File: src/rtl/filter_out_requant.sv
// Requantizes 19-bit filter samples to 8 bits, decimates them and buffers the results in a small output FIFO.
// Define FILTER_OUT_SAT_CNT_EN to add the 16-bit sat_cnt saturation counter port.
module filter_out_requant #(
    parameter int DEC_FACTOR = 4,
    parameter int SHIFT      = 7,
    parameter int FIFO_DEPTH = 4
) (
    input  logic               clk,
    input  logic               rst,
    input  logic               in_valid,
    input  logic signed [18:0] data_in,
    input  logic               out_ready,
    input  logic               clr_ovf,
    output logic signed [7:0]  out_data,
    output logic               out_valid,
    output logic               ovf_sticky,
    output logic               drop_sticky
`ifdef FILTER_OUT_SAT_CNT_EN
    ,
    output logic [15:0]        sat_cnt
`endif
);

    localparam int PW = (DEC_FACTOR > 1) ? $clog2(DEC_FACTOR) : 1;
    localparam int AW = $clog2(FIFO_DEPTH);
    localparam int CW = AW + 1;
    localparam logic [19:0] ROUND_BIAS = 20'd1 << (SHIFT - 1);

    logic signed [19:0] biased;
    logic signed [19:0] shifted;
    logic signed [7:0]  sat_val;
    logic               sat_hit;

    logic [PW-1:0]      phase;
    logic               keep;

    logic               s1_valid;
    logic signed [7:0]  s1_data;

    logic signed [7:0]  mem [FIFO_DEPTH];
    logic [AW-1:0]      wr_ptr;
    logic [AW-1:0]      rd_ptr;
    logic [CW-1:0]      count;
    logic               full;
    logic               pop;
    logic               push;
    logic               drop;

    // Adding half an LSB before the arithmetic shift rounds ties toward +infinity.
    always_comb begin
        biased  = {data_in[18], data_in} + ROUND_BIAS;
        shifted = biased >>> SHIFT;
        sat_val = shifted[7:0];
        sat_hit = 1'b0;
        if (shifted > 20'sd127) begin
            sat_val = 8'sd127;
            sat_hit = 1'b1;
        end else if (shifted < -20'sd128) begin
            sat_val = -8'sd128;
            sat_hit = 1'b1;
        end
    end

    assign keep      = in_valid && (phase == '0);
    assign out_valid = (count != '0);
    assign full      = (count == CW'(FIFO_DEPTH));
    assign pop       = out_valid && out_ready;
    assign push      = s1_valid && (!full || pop);
    assign drop      = s1_valid && full && !pop;
    assign out_data  = out_valid ? mem[rd_ptr] : '0;

    always_ff @(posedge clk or negedge rst) begin
        if (!rst) begin
            phase <= '0;
        end else if (in_valid) begin
            if (phase == PW'(DEC_FACTOR - 1))
                phase <= '0;
            else
                phase <= phase + PW'(1);
        end
    end

    always_ff @(posedge clk or negedge rst) begin
        if (!rst) begin
            s1_valid <= 1'b0;
            s1_data  <= '0;
        end else begin
            s1_valid <= keep;
            if (keep)
                s1_data <= sat_val;
        end
    end

    // Storage carries no reset; out_data is masked to zero whenever the FIFO is empty.
    always_ff @(posedge clk) begin
        if (push)
            mem[wr_ptr] <= s1_data;
    end

    always_ff @(posedge clk or negedge rst) begin
        if (!rst) begin
            wr_ptr <= '0;
            rd_ptr <= '0;
            count  <= '0;
        end else begin
            if (push)
                wr_ptr <= wr_ptr + AW'(1);
            if (pop)
                rd_ptr <= rd_ptr + AW'(1);
            case ({push, pop})
                2'b10:   count <= count + CW'(1);
                2'b01:   count <= count - CW'(1);
                default: count <= count;
            endcase
        end
    end

    // Set events outrank a coincident clear so no event is ever lost.
    always_ff @(posedge clk or negedge rst) begin
        if (!rst) begin
            ovf_sticky  <= 1'b0;
            drop_sticky <= 1'b0;
        end else begin
            if (keep && sat_hit)
                ovf_sticky <= 1'b1;
            else if (clr_ovf)
                ovf_sticky <= 1'b0;
            if (drop)
                drop_sticky <= 1'b1;
            else if (clr_ovf)
                drop_sticky <= 1'b0;
        end
    end

`ifdef FILTER_OUT_SAT_CNT_EN
    always_ff @(posedge clk or negedge rst) begin
        if (!rst) begin
            sat_cnt <= '0;
        end else if (keep && sat_hit) begin
            if (clr_ovf)
                sat_cnt <= 16'd1;
            else if (sat_cnt != 16'hFFFF)
                sat_cnt <= sat_cnt + 16'd1;
        end else if (clr_ovf) begin
            sat_cnt <= '0;
        end
    end
`endif

endmodule

File: config.mk
export PLATFORM = asap7
export DESIGN_NAME = filter_out_requant
export DESIGN_NICKNAME = d
export VERILOG_FILES = /design/src/rtl/filter_out_requant.sv
export SDC_FILE = /design/constraint.sdc
export NUM_CORES = 1
export LEC_CHECK = 0
export BUFFER_PORTS_ARGS = -buffer_cell BUFx3_ASAP7_75t_R
export CAP_MARGIN = 20
export CORE_UTILIZATION = 32
export CORNER = WC
export CTS_CLUSTER_DIAMETER = 30
export DETAILED_ROUTE_END_ITERATION = 16
export GPL_TIMING_DRIVEN = 0
export PLACE_DENSITY = 0.59
export SYNTH_ARGS = -nofsm -noshare
export SYNTH_HDL_FRONTEND = slang
export SYNTH_SLANG_ARGS = --single-unit
File: constraint.sdc
# times in ps, capacitances in fF
create_clock -name clk -period 420 [get_ports clk]
set_clock_uncertainty 15 [all_clocks]
set_input_delay 21 -clock clk [delete_from_list [all_inputs] [get_ports clk]]
set_output_delay 21 -clock clk [all_outputs]
set_load 10 [all_outputs]
Yosys cells after proc, flatten, opt, wreduce, memory -nomap -nowiden. Memories as Yosys holds them, arrays and structs flattened. Index checks and enable logic that the tools add are counted.

Bits in registers: 20. Bits in writable memories: 32. Input port bits: 24. Output and inout bits: 11. Logic and storage cells: 47. Memories: 1.

Memory list: mem (words 4, width 8, rd ports 1, clocked after Yosys merged registers in 0, write ports 1, line 40) `logic signed [7:0] mem [FIFO_DEPTH];`.

Add/sub/neg operators: 6. $lt $le $gt $ge: 2. Equal/unequal tests: 4. Multiplexer cells: 12. Reductions and logical operators: 14.

Operators with widths (number): 2-to-1 mux 8 bit (3); adder 19 x 8 -> 20 bit (second input constant) (1); greater-than comparator 13 x 8 -> 1 bit (second input constant) (1); < comparator 13 x 8 -> 1 bit (second input constant) (1); 2-to-1 mux 1 bit (7); adder 2 x 1 -> 2 bit (second input constant) (3); logical AND 1 bit (6); one-hot mux 3 bit (2 select lines) (1); nonzero test 2 bit (3); == test 2 bit (second input constant) (2); adder 3 x 1 -> 3 bit (second input constant) (1); == test 3 bit (second input constant) (1); nonzero test 3 bit (1); subtractor 3 x 1 -> 3 bit (second input constant) (1); == test 2 x 1 -> 1 bit (second input constant) (1); zero test 1 bit (2); zero test 2 bit (1); 2-to-1 mux 2 bit (1); logical OR 1 bit (1).

Logic depth before layout (Yosys ltp). Gate-level depths: netlist (run 1).

Depth in word-level cells: 6. Gate-level depth with buffers: 7. Mapped depth without buffers: 4.

Worst setup path after synthesis (run 1). OpenSTA, ideal clock, no wires.

Path type: flip-flop to output port. Start point: register count[1]. End point: output out_data[0]. Data arrival time: 348.1 ps. Required time: 384.0 ps. Path slack: 35.9 ps. Stages on the path, launching flop included: 6. Path buffers: 2. Cells stage by stage: DFFASRHQNx1 > BUFx8 > AND2x2 > NAND2x1 > BUFx2 > OA21x2.

Longest elaborated chain between the ends: 2.

RTL lines: start, declared (line 43) `logic [CW-1:0] count;`; start signal, assigned (line 111) `2'b10: count <= count + CW'(1);`; start signal, assigned (line 112) `2'b01: count <= count - CW'(1);`; start signal, assigned (line 113) `default: count <= count;`; nonzero test 3 bit (line 65) `assign out_valid = (count != '0);`; via out_valid (line 15) `output logic out_valid,`; 2-to-1 mux 8 bit (line 70) `assign out_data = out_valid ? mem[rd_ptr] : '0;`; end, declared (line 14) `output logic signed [7:0] out_data,`.

The timed path passes the listed nets, and every way through them passes these cells.

Worst setup path after layout (run 1).
Start point: register rd_ptr[1]. End point: output out_data[3].

Longest elaborated chain between the ends: 2.

RTL lines: start, declared (line 42) `logic [AW-1:0] rd_ptr;`; start signal, assigned (line 109) `rd_ptr <= rd_ptr + AW'(1);`; memory read (4 x 8 bit); 2-to-1 mux 8 bit (line 70).

Every way passes these cells.

==> results.ini, run 1 <==
[outcome]
status=finished with violations
violations=setup timing

[job]
max_cap_violations=0

[finish]
diodes=0
stdcell_count=461
syn_to_final_growth_pct=25.8
layout.nets=402
finalCoreUtilization_pct=41.3
drive_above_1_share_pct=42.0

[placed_design]
placed_cells=415
place_congestion=0.535
io_buffers=27
dp_hpwl_um=545

[power_and_ir_drop]
leakage_nw=610
worst_ir_drop_vdd_v=0.00778
power_density_mw_per_mm2=12700

[worst_hold_path]
hp-class=in2reg
min_path_cells=4

[synthesis]
synth_adder_area_share_pct=0
ys_seq_area_share_pct=41.3
synth-simple-area-share_pct=17.2
synthesis.instances=287
synth_cell_types=37
synth_xor_area_share_pct=4.70
async_flop_share_pct=38.5
synth.ff_latch_count=52
synth_area_um2=41.0
synth_compound_area_share_pct=28.1
synth_comb_area_leader=compound AO/OA/AOI/OAI gates
synth_warnings=1
ys.flop_type=DFFHQNx1
avgSynthCellArea_um2=0.143

[clock_network]
cts_made_buffers=5
cts.path.max_buffers=2
cts_tree=done
path_clk_slew_ps=43
htree_levels=2
root_buffer=BUFx4
cts_sinks=52
insertion_delay_ps=85

[detailed_routing]
first_pass_iters=4
vias=2801
drc=0
ant_nets=0
drt_iter0_drc=62
wl_per_cell_um=1.61
finalWirelength_um=741
viasPerCell=6.08

[critical_path]
startpoint_type=flop
slowest_stage=DFFASRHQNx1
slowest_delay_ps=95
arrival_ps=394
cp_max_fo=10
end_kind=output pin
crit_chain=BUFx6f, BUFx12f, NAND2x1, OA211x2, OA21x2, BUFx6f
cp_top_family=buffers and inverters
crit_required_ps=384
criticalPathCategory=reg2out
cp_num_buf_inv=3
crit_top_cell=BUFx6f
path_depth=6
r2r_cells=7

[die]
dieArea_um2=177
start_util_pct=32.8
die_height_um=13.3
die_w_um=13.3
io_pins=35
row_count=41
core_um2=125

[sta]
timing.hold.ws_ps=1.07
hold_violations=0
period_needed_ps=430
rsz0062_at_grt=true
worst_slew_pin_slew_ps=133
period_share_pct=102
max-slew-margin-rel_pct=58.5
fmax_mhz=2330
setup_violations=8
finalWorstSetupSlack_ps=-9.89
maxSlewViolCount=0

[grt]
grt_pass1_vias=2623
gr-usage-all-layers_pct=5.21
grt_pass1_wl_um=1220
grt_start_max_net_pins=21
overflow=0

-- layout by cell type (no fill, tap or decap), types with 2 or more instances in the layout --
cell	count
AOI21x1	36
OR3x1	2
AO21x1	12
DFFHQNx1	32
NAND2x1	20
BUFx12f	4
AOI22x1	6
NAND2x2	5
AO22x1	2
XOR2x2	3
BUFx8	2
AND2x2	4
NOR2x1	3
BUFx3	22
INVx1	27
TIEHIx1	20
AND3x1	29
OAI22x1	4
OA21x2	17
INVx2	3
DFFASRHQNx1	20
BUFx4	5
XNOR2x2	9
AND3x2	2
BUFx2	39
OA211x2	20
AND4x1	2
BUFx6f	15
-- cells in the mapped netlist, types with 3 or more instances --
library cell	instances	area [um^2]
AOI21x1	36	4.20
DFFHQNx1	32	9.33
AND3x1	29	2.54
INVx1	27	1.18
NAND2x1	22	1.92
DFFASRHQNx1	20	7.58
OA211x2	20	2.33
OA21x2	17	1.74
AO21x1	12	1.05
XNOR2x2	9	1.44
BUFx2	7	0.510
AOI22x1	6	0.875
AND2x2	5	0.437
OAI22x1	4	0.583
BUFx3	3	0.262
INVx2	3	0.175
NAND2x2	3	0.437
NOR2x1	3	0.262
XOR2x2	3	0.481
-- cell families (layout without fill, tap and decap cells) --
kind of cell / after synthesis / count (layout)
buffers and inverters: 48 / 121
other: 1 / 20
xor gates and xnor gates: 12 / 12
and+or+nand+nor: 74 / 74
DFF: 52 / 52
AOI/OAI and AO/OA: 100 / 100
-- report_power, final --
group          internal, W  total (W)  switching (W)
registers         0.000201   0.000248      0.0000463
logic             0.000173   0.000345       0.000172
clock network    0.0000253  0.0000625      0.0000372
-- worst register-to-register path, stage by stage (launching register included) --
cell,delay [ps]
DFFASRHQNx1,94
BUFx10,36
BUFx2,45
NAND2x1,23
OA211x2,57
BUFx12f,34
NAND2x2,41
OA21x2,46
-- registers in the layout, summed over array words and instances (netlist names) --
signal / flops
count: 3
wr_ptr: 2
s1_valid: 1
phase: 2
mem: 32
s1_data: 8
drop_sticky: 1
rd_ptr: 2
ovf_sticky: 1
-- metrics by stage --
step	TNS, ps	power, W	instance area [um^2]	worst slack, ps
floorplan	0	0.000497	41.8	35.9
global placement	0	0.000547	46.6	34.6
detailed placement	0	0.000550	46.6	33.3
CTS	-89.9	0.000656	51.3	-12.6
global route	-166	0.000680	51.6	-23.2
finish	-62.5	0.000655	51.6	-9.89
-- metal layers --
layer	share of wire (%)	GRT usage [%]	wire length [um]	vias up
M7	0	0	0	-
M5	1.9	1.35	14	0
M4	5.0	1.45	37	14
M1	-	-	-	1153
M2	44	11.9	323	1543
M6	0	0	0	0
M3	49	10.7	366	91
-- layout make-up --
cell class / instances / area (um^2)
tie: 20 / 0.875
multi-input combinational: 186 / 20.7
sequential: 52 / 16.9
buffer: 18 / 2.83
inverter: 30 / 1.36
tap: 82 / 2.39
fill: 626 / 73.4
timing repair buffer: 65 / 5.67
clock buffer: 6 / 0.685
clock inverter: 2 / 0.175
-- worst paths after layout --
path / to / slack [ps] / from
min in group asynchronous: s1_data[2]$_DFFE_PN0P_ / 22 / rst
min: ovf_sticky$_DFFE_PN0P_ / 1 / data_in[14]
max: out_data[3] / -10 / rd_ptr[1]$_DFFE_PN0P_
max reg2reg: mem[2][7]$_DFFE_PP_ / 11 / count[1]$_DFFE_PN0P_
max in group asynchronous: s1_data[7]$_DFFE_PN0P_ / 329 / rst
min reg2reg: mem[2][6]$_DFFE_PP_ / 63 / mem[2][6]$_DFFE_PP_
-- what timing repair did --
action | in CTS | in global routing
pin swaps | 1 | 0
endpoints found under the setup margin | 9 | 8
hold buffers | 28 | 0
setup buffers | 6 | 3
hold endpoints to repair | 38 | 0
cloned | 1 | 0
gates resized for setup | 39 | 0
No activity file was read; power rests on OpenSTA's default activity.
==> run 2: changes to the inputs <==
--- a/config.mk
+++ b/config.mk
@@ -6,13 +6,15 @@
 export NUM_CORES = 1
 export LEC_CHECK = 0
 export BUFFER_PORTS_ARGS = -buffer_cell BUFx3_ASAP7_75t_R
-export CAP_MARGIN = 20
+export CAP_MARGIN = 5
+export CORE_ASPECT_RATIO = 1.4
 export CORE_UTILIZATION = 32
 export CORNER = WC
 export CTS_CLUSTER_DIAMETER = 30
 export DETAILED_ROUTE_END_ITERATION = 16
 export GPL_TIMING_DRIVEN = 0
 export PLACE_DENSITY = 0.59
+export RECOVER_POWER = 100
 export SYNTH_ARGS = -nofsm -noshare
 export SYNTH_HDL_FRONTEND = slang
 export SYNTH_SLANG_ARGS = --single-unit
==> run 2 against run 1 <==
The run still ends with setup timing unresolved. Worst setup slack better by 3.0 ps. Critical path type unchanged. Fmax up 0.71%. Hold slack better by 2.2 ps. Clock power about the same. Highest routed layer unchanged. Clock-buffer cell count up 1. Register-to-register slack worse by 6 ps. Die area up 0.35%. First-iteration DRC count up 13%.
==> results.ini, run 2 (synthesis results as in run 1) <==
[finish]
fillers=666
largest_reg_flops=32
regMostFlops=mem
layout.nets=402
diodes=0
largestRegisters=mem x32, s1_data x8, count x3
syn_to_final_growth_pct=26.2
drive_above_1_share_pct=41.7
stdcell_area_um2=51.7
mostFrequentLayoutCell=BUFx2
stdcell_count=477
final_cell_mix=BUFx2 (41), AOI21x1 (36), DFFHQNx1 (32)

[sta]
max-slew-margin-rel_pct=58.3
period_needed_ps=427
setup_violations=8
worst_slew_pin_slew_ps=133
timing.hold.ws_ps=3.23
period_share_pct=102
hold_violations=0
fmax_mhz=2340
maxSlewViolCount=0
finalWorstSetupSlack_ps=-6.85
rsz0062_at_grt=true

[die]
core_um2=126
start_util_pct=32.6
die_height_um=15.4
dieArea_um2=178
row_count=49
die_w_um=11.6
io_pins=35

[placed_design]
placed_area_um2=47.0
dp_hpwl_um=556
placed_cells=431
io_buffers=27
place_congestion=0.536

[critical_path]
end_kind=output pin
cp_max_fo=10
startpoint_type=flop
arrival_ps=391
crit_required_ps=384
criticalPathCategory=reg2out

[detailed_routing]
vias=2714
ant_nets=0
wl_per_cell_um=1.56
drt_iter0_drc=70
viasPerCell=5.69
finalWirelength_um=743
drc=0
first_pass_iters=2

[grt]
grt_start_max_net_pins=21
grt_busiest_layer=M3
overflow=0
globalRoutem3Util_pct=12.7
grt_pass1_wl_um=1250
grt_pass1_vias=2741
m2_usage_pct=10.2
grt_util_m4_pct=1.29
gr-usage-all-layers_pct=5.43

[clock_network]
path_clk_slew_ps=40
cts.path.max_buffers=2
cts_tree=done
htree_levels=2
cts_sinks=52
root_buffer=BUFx4
cts_made_buffers=5
insertion_delay_ps=83

[job]
max_cap_violations=0

[outcome]
status=finished with violations
violations=setup timing

[worst_hold_path]
hp-class=in2reg

[power_and_ir_drop]
worst_ir_drop_vdd_v=0.00340
power_density_mw_per_mm2=12600
leakage_nw=596
total_power_w=0.000652

[run 2: power by group]
group,total (W),switching (W),internal [W]
sequential,0.000247,0.0000457,0.000201
combinational,0.000343,0.000172,0.000170
clock,0.0000622,0.0000349,0.0000273
total,0.000652,0.000252,0.000399
[run 2: layer usage]
layer  wire [um]  vias to the layer above
M1             -                     1153
M2           271                     1483
M3           419                       63
M4            29                       15
M5            23                        0
M6             0                        0
M7             0                        -
[run 2: per-stage QoR]
stage               setup TNS [ps]  worst slack [ps]  utilization, %
global route                  -198             -21.1            41.1
global placement                 0              28.6            37.4
floorplan                        0              35.9               -
CTS                          -47.8             -7.06            41.4
finish                       -41.6             -6.85            41.1
detailed placement               0              28.2            37.4
[run 2: worst paths after layout]
path | from | cells after the start | slack [ps] | end
setup reg to reg | count[1]$_DFFE_PN0P_ | 7 | 5 | mem[1][5]$_DFFE_PP_
min in group asynchronous | rst | 5 | 23 | drop_sticky$_DFFE_PN0P_
max in group asynchronous | rst | 5 | 326 | wr_ptr[1]$_DFFE_PN0P_
hold reg to reg | mem[2][0]$_DFFE_PP_ | 1 | 63 | mem[2][0]$_DFFE_PP_
setup / recovery | rd_ptr[1]$_DFFE_PN0P_ | 6 | -7 | out_data[2]
hold / removal | data_in[14] | 4 | 3 | ovf_sticky$_DFFE_PN0P_
[run 2: what timing repair did]
item,4_1_cts,5_1_grt
setup buffers,8,0
hold buffers,29,0
gates cloned,1,0
endpoints found under the setup margin,9,8
pin swaps,2,0
endpoints found under the hold margin,38,0
resized for setup,40,0
[run 2: layout make-up]
class	instances	area [um^2]	area share, %
Multi-Input combinational cell	186	20.5	39.7
Sequential cell	52	16.9	32.7
Clock inverter	1	0.0729	0.141
Tap cell	98	2.86	5.53
Clock buffer	7	0.802	1.55
Buffer	18	2.57	4.96
Tie cell	20	0.875	1.69
Inverter	30	1.36	2.62
Timing Repair Buffer	65	5.72	11.1
[run 2: critical path, stage by stage, from the launching register on]
cell	delay (ps)
DFFASRHQNx1	93
BUFx6f	37
BUFx12f	31
NAND2x1	14
OA211x2	55
OA21x2	39
BUFx6f	35
